===== src/rtl/keypad_scanner.sv =====
// keypad_scanner: 4x4 active-low matrix keypad scanner.
// Drives one column low at a time, synchronises the row lines, debounces a
// single-key press and release, and emits one new_key pulse per press with
// the key's 5-bit code held on key_code until the next accepted press.
module keypad_scanner #(
  parameter int SCAN_TICKS      = 1000,
  parameter int DEBOUNCE_CYCLES = 20000
) (
  input  logic       clk,
  input  logic       reset,
  input  logic [3:0] row,
  output logic [3:0] col,
  output logic       new_key,
  output logic [4:0] key_code
);

  localparam int MAX_CNT = (SCAN_TICKS > DEBOUNCE_CYCLES) ? SCAN_TICKS : DEBOUNCE_CYCLES;
  localparam int CW      = $clog2(MAX_CNT + 1);

  localparam logic [CW-1:0] CNT_ZERO  = CW'(0);
  localparam logic [CW-1:0] CNT_ONE   = CW'(1);
  localparam logic [CW-1:0] SCAN_LAST = CW'(SCAN_TICKS - 1);
  localparam logic [CW-1:0] DEB_LAST  = CW'(DEBOUNCE_CYCLES - 1);

  typedef enum logic [1:0] {
    SCAN     = 2'd0,
    DEBOUNCE = 2'd1,
    HELD     = 2'd2
  } state_t;

  state_t          state_r;
  logic [3:0]      row_meta_r;
  logic [3:0]      rs_r;
  logic [3:0]      col_r;
  logic [1:0]      col_idx_r;
  logic [1:0]      row_idx_r;
  logic [3:0]      pat_r;
  logic [CW-1:0]   cnt_r;
  logic            new_key_r;
  logic [4:0]      key_code_r;

  // True when exactly one row line is pulled low; multi-row patterns are ghosts.
  function automatic logic single_low(input logic [3:0] v);
    case (v)
      4'b1110, 4'b1101, 4'b1011, 4'b0111: single_low = 1'b1;
      default:                            single_low = 1'b0;
    endcase
  endfunction

  // Index of the single low row line.
  function automatic logic [1:0] low_index(input logic [3:0] v);
    case (v)
      4'b1110: low_index = 2'd0;
      4'b1101: low_index = 2'd1;
      4'b1011: low_index = 2'd2;
      4'b0111: low_index = 2'd3;
      default: low_index = 2'd0;
    endcase
  endfunction

  // Physical key position to calculator key code.
  function automatic logic [4:0] key_map(input logic [1:0] r, input logic [1:0] c);
    case ({r, c})
      4'd0:    key_map = 5'b10001; // '1'
      4'd1:    key_map = 5'b10010; // '2'
      4'd2:    key_map = 5'b10011; // '3'
      4'd3:    key_map = 5'b00010; // '+'
      4'd4:    key_map = 5'b10100; // '4'
      4'd5:    key_map = 5'b10101; // '5'
      4'd6:    key_map = 5'b10110; // '6'
      4'd7:    key_map = 5'b00011; // '-'
      4'd8:    key_map = 5'b10111; // '7'
      4'd9:    key_map = 5'b11000; // '8'
      4'd10:   key_map = 5'b11001; // '9'
      4'd11:   key_map = 5'b00100; // '*'
      4'd12:   key_map = 5'b00101; // 'C'
      4'd13:   key_map = 5'b10000; // '0'
      4'd14:   key_map = 5'b00001; // '='
      4'd15:   key_map = 5'b00110; // '/'
      default: key_map = 5'b00000;
    endcase
  endfunction

  // Two-flop synchroniser for the asynchronous row lines (idle level is high).
  always_ff @(posedge clk) begin
    if (reset) begin
      row_meta_r <= 4'b1111;
      rs_r       <= 4'b1111;
    end else begin
      row_meta_r <= row;
      rs_r       <= row_meta_r;
    end
  end

  // Scan / debounce / hold state machine with registered column and key outputs.
  always_ff @(posedge clk) begin
    if (reset) begin
      state_r    <= SCAN;
      col_r      <= 4'b1110;
      col_idx_r  <= 2'd0;
      row_idx_r  <= 2'd0;
      pat_r      <= 4'b1111;
      cnt_r      <= CNT_ZERO;
      new_key_r  <= 1'b0;
      key_code_r <= 5'b00000;
    end else begin
      new_key_r <= 1'b0;
      case (state_r)
        SCAN: begin
          if (cnt_r == SCAN_LAST) begin
            cnt_r <= CNT_ZERO;
            if (single_low(rs_r)) begin
              pat_r     <= rs_r;
              row_idx_r <= low_index(rs_r);
              state_r   <= DEBOUNCE;
            end else begin
              col_r     <= {col_r[2:0], col_r[3]};
              col_idx_r <= col_idx_r + 2'd1;
            end
          end else begin
            cnt_r <= cnt_r + CNT_ONE;
          end
        end
        DEBOUNCE: begin
          if (rs_r != pat_r) begin
            // Bounce or a different key: abandon this column.
            col_r     <= {col_r[2:0], col_r[3]};
            col_idx_r <= col_idx_r + 2'd1;
            cnt_r     <= CNT_ZERO;
            state_r   <= SCAN;
          end else if (cnt_r == DEB_LAST) begin
            new_key_r  <= 1'b1;
            key_code_r <= key_map(row_idx_r, col_idx_r);
            cnt_r      <= CNT_ZERO;
            state_r    <= HELD;
          end else begin
            cnt_r <= cnt_r + CNT_ONE;
          end
        end
        HELD: begin
          // Only an unbroken run of fully released cycles ends the press.
          if (rs_r == 4'b1111) begin
            if (cnt_r == DEB_LAST) begin
              col_r     <= {col_r[2:0], col_r[3]};
              col_idx_r <= col_idx_r + 2'd1;
              cnt_r     <= CNT_ZERO;
              state_r   <= SCAN;
            end else begin
              cnt_r <= cnt_r + CNT_ONE;
            end
          end else begin
            cnt_r <= CNT_ZERO;
          end
        end
        default: begin
          state_r   <= SCAN;
          col_r     <= 4'b1110;
          col_idx_r <= 2'd0;
          cnt_r     <= CNT_ZERO;
        end
      endcase
    end
  end

  assign col      = col_r;
  assign new_key  = new_key_r;
  assign key_code = key_code_r;

endmodule


===== config.mk =====
export PLATFORM = ihp-sg13g2
export DESIGN_NAME = keypad_scanner
export DESIGN_NICKNAME = d
export VERILOG_FILES = /design/src/rtl/keypad_scanner.sv
export SDC_FILE = /design/constraint.sdc
export NUM_CORES = 1
export LEC_CHECK = 0
export ABC_CLOCK_PERIOD_IN_PS = 3400
export BUFFER_PORTS_ARGS = -buffer_cell sg13g2_buf_2
export CAP_MARGIN = 0
export CELL_PAD_IN_SITES_DETAIL_PLACEMENT = 0
export CELL_PAD_IN_SITES_GLOBAL_PLACEMENT = 1
export CORE_MARGIN = 22
export CORE_UTILIZATION = 52
export CTS_CLUSTER_DIAMETER = 80
export DETAILED_ROUTE_END_ITERATION = 10
export PLACE_DENSITY = 0.84
export SETUP_SLACK_MARGIN = 0.02
export SYNTH_ARGS = -nofsm -noshare
export SYNTH_HDL_FRONTEND = slang
export SYNTH_SLANG_ARGS = --single-unit

===== constraint.sdc =====
create_clock -name clk -period 3.4 [get_ports clk]
set_clock_uncertainty 0.05 [all_clocks]
set_input_delay 0.68 -clock clk [delete_from_list [all_inputs] [get_ports clk]]
set_output_delay 0.68 -clock clk [all_outputs]
set_load 0.1 [all_outputs]

# == Word-level counts from Yosys, hierarchy flattened ==
# Memories as Yosys holds them, arrays and structs flattened. A register that Yosys moved wholly into a read port is not among the register bits.
# Cells that the tools add are included.
# classes
addsub,2
eq_ne,17
n_mux,30
n_bitwise,2
reduce_logical,7
# ops
operator,count
$mux 15,4
$pmux 15 s3,1
$mux 2,11
$mux 4,5
$pmux 2 s3,3
$eq 4x4->1 const B,4
$add 15x1->15 const B,1
$eq 15x10->1 const B,1
$eq 15x15->1 const B,1
$ne 2x2->1 const B,6
$pmux 4 s3,1
$reduce_and 5->1,2
$reduce_and 3->1,2
$mux 1,5
$eq 4x3->1 const B,1
$ne 4x4->1,1
$reduce_or 4->1,1
$ne 3x3->1 const B,1
$reduce_or 3->1,1
$add 2x1->2 const B,1
$eq 2x1->1 const B,1
$eq 2x2->1 const B,1
$logic_not 2->1,1
$not 1->1,2
# word_totals
register_bits,38
mem_bits_ro,80
inputBits,6
out_inout_bits,10
wordCells,68
n_memories,1
# memory_table
memory,depth,word_bits,read_ports,rd_ports_with_merged_regs,wr,line,text
(name not given),16,5,1,1,0,63,"case ({r, c})"

# == Longest topological paths before layout ==
# Gate-level depths: netlist of the first run.
# logic_depth
ltp_word,9
depth_mapped,8
ltp_nobuf,6

# == Worst setup path after synthesis of the first run ==
# OpenSTA, ideal clock, no wires.
# synth_timing
path_kind,register -> register
start,register cnt_r[10]
end,register pat_r[0]
t_arrival_ps,1232
setup_slack_ps,1999
stages_incl_launch_ff,6
path_buffers,0
cell_sequence,dfrbpq_1 or4_1 or4_1 nor4_2 mux2_2 or2_1
# synth_between
elab_chain_len,2
# synth_rtl
item,line,text
start: declaration,38,logic [CW-1:0] cnt_r;
start signal: assignment,121,cnt_r <= cnt_r + CNT_ONE;
start signal: assignment,137,cnt_r <= cnt_r + CNT_ONE;
start signal: assignment,149,cnt_r <= cnt_r + CNT_ONE;
$eq 15x10->1,110,if (cnt_r == SCAN_LAST) begin
$reduce_and 3->1 (no source line),--,
end signal: assignment,113,pat_r <= rs_r;
end: declaration,37,logic [3:0] pat_r;
# No other way between the ends.
# A chain may end at the register's enable or synchronous reset.

# == Worst setup path after layout of the first run ==
# layout_timing
start,register cnt_r[3]
end,register pat_r[2]
# Same word-level chain as after synthesis.

==> run_results.csv, run 1 <==
group,metric,value,unit
run_status,status,"finished clean",
routing,detail-route-antenna-nets,0,
routing,routedWlPerCell,18.3,um
routing,vias,1578,
logic_synthesis,synth_seq_cells,43,
placed_design,gp_congestion,0.474,
final_layout,postLayoutCoreUtil,60.5,%
clock_tree,cts_resized,0,
worst_hold_path,hp-class,"register to register",
critical_path,r2r-start,"cnt_r[3]",
logic_synthesis,synth_area_leader_cell,"dfrbpq_1",
flow_run,drv_cap,0,
final_layout,nNetsFinal,303,
routing,dr_wl_metal4,58,um
timing,setup_tns,0,ps
pwr,cellLeakagePower,208,nW
clock_tree,ctsHoldBuffers,0,
grt,antenna_found_initial,0,
critical_path,critPathMaxFanout,8,
timing,fin_crit_sh,46.2,%
floorplanning,die_h,132,um
final_layout,area_growth,14.6,%
placed_design,placedCellCount,286,
routing,vias_per_cell,5.26,
placed_design,port_buffers,15,
floorplanning,core_region_area,7640,um^2
floorplanning,floorplan.initialDensity,52.8,%
clock_tree,cts.clk_slew.worst_paths,40,ps
placed_design,hpwl,4200,um
grt,grt_use_total,4.66,%
routing,wl_metal3,2330,um
grt,grt_max_degree,9,
routing,drt-metal2-wl,3100,um
floorplanning,die_w,132,um
clock_tree,cts_tree,"done",
grt,grt_first_pass_wirelength,9180,um
logic_synthesis,ys_types,31,
worst_hold_path,hold_depth,1,
logic_synthesis,synth_top_cell_area_share,52.3,%
critical_path,path_class,"register to register",
clock_tree,clockBufferDepth,2,
timing,drv_fanout,0,
floorplanning,std_cell_rows,23,
floorplanning,ios,16,
routing,drt_first_pass_iters,4,
routing,drc,0,
critical_path,endpoint_kind,"register",
logic_synthesis,synth_common_cells,"dfrbpq_1 (43), or2_1 (22), nor2_1 (18)",
timing,hold_slack,234,ps
critical_path,required,3460,ps
grt,grt_pass1_vias,1615,
placed_design,placed_cell_area,4460,um^2
worst_hold_path,worstHoldStart,"row_meta_r[0]",
clock_tree,cts.sinks,43,
clock_tree,insertion_delay,230,ps
logic_synthesis,netlist_area,4030,um^2
logic_synthesis,yosysMostFrequentCell,"dfrbpq_1",
critical_path,r2r_cells,5,
floorplanning,die_area,17400,um^2
logic_synthesis,synthCells,230,
critical_path,r2r_end,"pat_r[2]",
routing,drt-initial-drc-count,59,
pwr,ir_drop,1.40,mV
final_layout,layout.cells.non_filler,300,
timing,max-slew-margin-rel,81.5,%
timing,period_minus_slack,1570,ps
logic_synthesis,synth_top_flop_cell,"dfrbpq_1",
routing,wl,5480,um
logic_synthesis,yosysWarnings,1,
final_layout,diodes,0,
clock_tree,cts-root-buf,"buf_4",
logic_synthesis,avgSynthCellArea,17.5,um^2
logic_synthesis,yosys-top-cells-area,"dfrbpq_1 (52%), or2_1 (5.0%), xor2_1 (4.3%)",
timing,finalHoldViolCount,0,
timing,rsz0062_at_grt,"no",
clock_tree,cts.htree.levels,3,
grt,gr-total-overflow,0,
worst_hold_path,whs_endpoint,"rs_r[0]",
critical_path,worst-r2r-setup-slack,1830,ps
floorplanning,taps,0,
clock_tree,cts_inserted_buffers,9,
logic_synthesis,seq_area_frac_synth,52.3,%
timing,drv_slew,0,
final_layout,final_area,4620,um^2
timing,fmax,636,MHz
critical_path,startpoint_type,"register",
clock_tree,postCtsSetupBuffers,0,
timing,finalSetupViolations,0,
final_layout,drive_above_1_share,10.3,%
pwr,pwr_density_cell,197,nW/um^2
timing,tightest_slew,463,ps
critical_path,worstPathArrival,1630,ps
==> routing by layer <==
metal,share of wire [%],GRT usage (%)
Metal5,0,0
Metal4,1.1,0
Metal3,42,7.10
Metal2,56,12.2
==> power by group <==
group / internal, W / switching (W) / total [W]
Clock: 0.000101 / 0.000107 / 0.000208
Sequential: 0.000670 / 0.00000451 / 0.000675
Combinational: 0.00000995 / 0.0000159 / 0.0000258
Total: 0.000782 / 0.000127 / 0.000909
==> cell usage in the layout (no fill, tap or decap), drive strengths merged, types with 10 or more instances in the layout <==
cell	synthesis	routed
dfrbpq	43	43
xor2	12	12
nor2	19	19
buf	9	32
nand2b	13	13
xnor2	11	11
inv	8	13
nand2	14	14
a21oi	11	11
tiehi	1	43
mux2	10	10
or2	22	22
==> area by class of cell <==
class | instances | area [um^2]
tie | 43 | 312
clock buffer | 9 | 131
inverter | 8 | 43.5
timing repair buffer | 23 | 194
multi-input combinational | 169 | 1810
fill | 397 | 3020
sequential | 43 | 2110
clock inverter | 5 | 27.2
==> sequential cells by signal (all words and copies together), names as in the netlist <==
signal      flops
cnt_r          15
key_code        5
col             4
pat_r           4
row_meta_r      4
rs_r            4
col_idx_r       2
row_idx_r       2
state_r         2
new_key         1
==> worst max-delay path: stages, from the launching register on <==
cell and delay, ps:
dfrbpq_1 220, or4_1 230, or4_1 200, nor4_2 400
mux2_2 270, or2_1 100
==> through the flow <==
step / power, W / setup WS [ps]
4_1_cts: 0.000918 / 1820
3_5_place_dp: 0.000708 / 1800
6_report: 0.000909 / 1830
5_1_grt: 0.000938 / 1660
3_3_place_gp: 0.000708 / 1820
2_1_floorplan: 0.000701 / 2000
==> worst max-delay path by stage <==
| stage | start | end | slack [ps] | cells after the start |
|---|---|---|---|---|
| after floorplan | cnt_r[10] | pat_r[0] | 2000 | 5 |
| after global placement | reset | cnt_r[7] | 1820 | 4 |
| after detailed placement | reset | cnt_r[7] | 1800 | 4 |
| after CTS | rs_r[3] | key_code[1] | 1820 | 7 |
| after global routing | rs_r[2] | key_code[1] | 1660 | 7 |
| final | cnt_r[3] | pat_r[2] | 1830 | 5 |
==> cells by family (layout without fill, tap and decap cells) <==
group	after synthesis	after routing	synth area share, %
AO/OA/AOI/OAI	23	23	5.72
AND/OR/NAND/NOR	113	113	26.1
multiplexers	10	10	4.68
XOR/XNOR	23	23	8.28
other	1	43	0.180
flip-flops	43	43	52.3
buffers and inverters	17	45	2.75
(Power assumes the default switching activity.)
==> run 2, diff against run 1 <==
ABC_AREA = 1   (was unset)
ABC_CLOCK_PERIOD_IN_PS = 1600   (was 3400)
CORE_UTILIZATION = 47   (was 52)
PLACE_DENSITY = 0.79   (was 0.84)
clock period = 1.6 ns   (was 3.4 ns; I/O delays follow)
==> run_results.csv, run 2 <==
group,metric,value,unit
timing,fin_ws,204,ps
logic_synthesis,synth_top_flop_cell,"dfrbpq_1",
grt,grt_pass1_vias,1787,
final_layout,regMostFlops,"cnt_r",
placed_design,placedCellCount,331,
routing,routedWlPerCell,17.3,um
timing,setup_tns,0,ps
final_layout,layout.cells.non_filler,347,
logic_synthesis,yosys-top-cells-area,"dfrbpq_1 (52%), nand2_1 (9.0%), nor2_1 (6.8%)",
clock_tree,cts_tree,"done",
pwr,pwr_density_cell,417,nW/um^2
placed_design,hpwl,4680,um
timing,tightest_slew,302,ps
clock_tree,cts.htree.levels,3,
clock_tree,insertion_delay,240,ps
timing,rsz0062_at_grt,"no",
timing,drv_slew,0,
timing,finalSetupViolations,0,
routing,wl,6010,um
worst_hold_path,hp-class,"primary input to register",
pwr,cellLeakagePower,245,nW
routing,vias_per_cell,5.14,
critical_path,crit_start,"cnt_r[6]",
timing,fin_crit_sh,87.3,%
routing,drc,0,
routing,drt-metal2-wl,3300,um
flow_run,drv_cap,0,
floorplanning,ios,16,
floorplanning,die_h,137,um
run_status,status,"finished clean",
final_layout,layout_commonest_cell,"nand2_1",
logic_synthesis,synthCells,272,
critical_path,startpoint_type,"register",
floorplanning,die_area,18700,um^2
routing,drt-initial-drc-count,82,
final_layout,diodes,0,
final_layout,largest_reg_flops,15,
critical_path,required,1660,ps
timing,finalHoldViolCount,0,
floorplanning,die_w,137,um
pwr,ir_drop,3.68,mV
clock_tree,cts-root-buf,"buf_4",
routing,detail-route-antenna-nets,0,
clock_tree,cts.clk_slew.worst_paths,50,ps
critical_path,slowest_delay,260,ps
clock_tree,cts_resized,0,
routing,vias,1782,
grt,gr-total-overflow,0,
logic_synthesis,avgSynthCellArea,14.8,um^2
placed_design,post-place-ws,202,ps
worst_hold_path,worstHoldStart,"row[0]",
logic_synthesis,synth_area_leader_cell,"dfrbpq_1",
critical_path,slowest_stage,"dfrbpq_1",
routing,dr_wl_metal4,190,um
grt,grt_use_total,4.99,%
final_layout,nNetsFinal,350,
final_layout,postLayoutCoreUtil,55.7,%
logic_synthesis,ys_types,28,
timing,max-slew-margin-rel,88.0,%
clock_tree,ctsHoldBuffers,0,
final_layout,layout_common_cells,"nand2_1 (50), dfrbpq_1 (43), tiehi (43)",
logic_synthesis,synth_top_cell_area_share,52.2,%
pwr,total_power,0.00194,W
floorplanning,core_region_area,8360,um^2
floorplanning,taps,0,
grt,antenna_found_initial,0,
logic_synthesis,yosysMostFrequentCell,"nand2_1",
clock_tree,clockBufferDepth,2,
timing,drv_fanout,0,
routing,wl_metal3,2520,um
final_layout,drive_above_1_share,10.4,%
placed_design,port_buffers,15,
critical_path,crit_path_frequent_cell,"nand2_1",
grt,grt_max_degree,9,
critical_path,path_class,"register to register",
grt,grt_first_pass_wirelength,10100,um
final_layout,area_growth,15.3,%
logic_synthesis,netlist_area,4040,um^2
final_layout,n_fill_cell,493,
placed_design,gp_congestion,0.471,
logic_synthesis,yosysWarnings,1,
critical_path,path_cells,"nand2_1 -> inv_1 -> nand2_1 -> nor2_1 -> nand2_1 -> nand2_2 -> nand2_2 -> nor2b_2 -> nand2_2 -> nand2_1 -> nand2_1 -> nor2b_1",
logic_synthesis,synth_common_cells,"nand2_1 (50), dfrbpq_1 (43), nor2_1 (38)",
critical_path,worstPathArrival,1450,ps
floorplanning,std_cell_rows,24,
logic_synthesis,seq_area_frac_synth,52.2,%
critical_path,critPathMaxFanout,7,
critical_path,endpoint_kind,"register",
critical_path,r2r-start,"cnt_r[6]",
clock_tree,cts.sinks,43,
routing,drt_first_pass_iters,4,
logic_synthesis,synth_seq_cells,43,
clock_tree,postCtsSetupBuffers,0,
timing,period_minus_slack,1400,ps
floorplanning,floorplan.initialDensity,48.3,%
timing,fmax,716,MHz
clock_tree,cts_inserted_buffers,9,
-- run 2: layer usage --
layer | vias up | track usage (%) | share of wire (%)
Metal5 | - | 0 | 0
Metal4 | 0 | 0 | 3.2
Metal3 | 32 | 7.69 | 42
Metal2 | 743 | 12.9 | 55
Metal1 | 1007 | - | -
-- run 2: kinds of logic after synthesis --
family,count (synthesis),share of synthesized area [%]
other,1,0.180
AND/OR/NAND/NOR,158,32.9
buffers and inverters,33,4.85
flip-flops,43,52.2
XOR/XNOR,10,3.60
AO/OA/AOI/OAI,27,6.29
-- run 2: area by class of cell --
cell class / count / area, um^2 / area share (%)
timing repair buffer: 22 / 187 / 4.01
multi-input combinational: 195 / 1730 / 37.1
sequential: 43 / 2110 / 45.2
inverter: 30 / 165 / 3.55
tie: 43 / 312 / 6.70
clock buffer: 9 / 131 / 2.81
clock inverter: 5 / 27.2 / 0.585
-- run 2: critical path: cells and delay by family, from the launching register on --
| family | cells | cell delay (ps) |
|---|---|---|
| and+or+nand+nor | 11 | 920 |
| DFF | 1 | 260 |
| buffers and inverters | 1 | 40 |
-- run 2: stage by stage --
stage	area [um^2]	hold slack (ps)
floorplan	4340	203
global placement	4480	204
detailed placement	4480	207
CTS	4640	184
global route	4660	165
finish	4660	196
-- run 2: power breakdown --
| group | total [W] | switching [W] | internal (W) |
|---|---|---|---|
| clock | 0.000461 | 0.000245 | 0.000216 |
| combinational | 0.0000563 | 0.0000359 | 0.0000204 |
| sequential | 0.00143 | 0.00000542 | 0.00142 |
-- run 2: final timing paths --
kind / endpoint / slack (ps) / depth (start not counted)
worst max-delay path: col[0] / 200 / 12
worst min-delay path: row_meta_r[0] / 200 / 2
worst max register to register: col[0] / 200 / 12
worst min register to register: rs_r[2] / 220 / 1
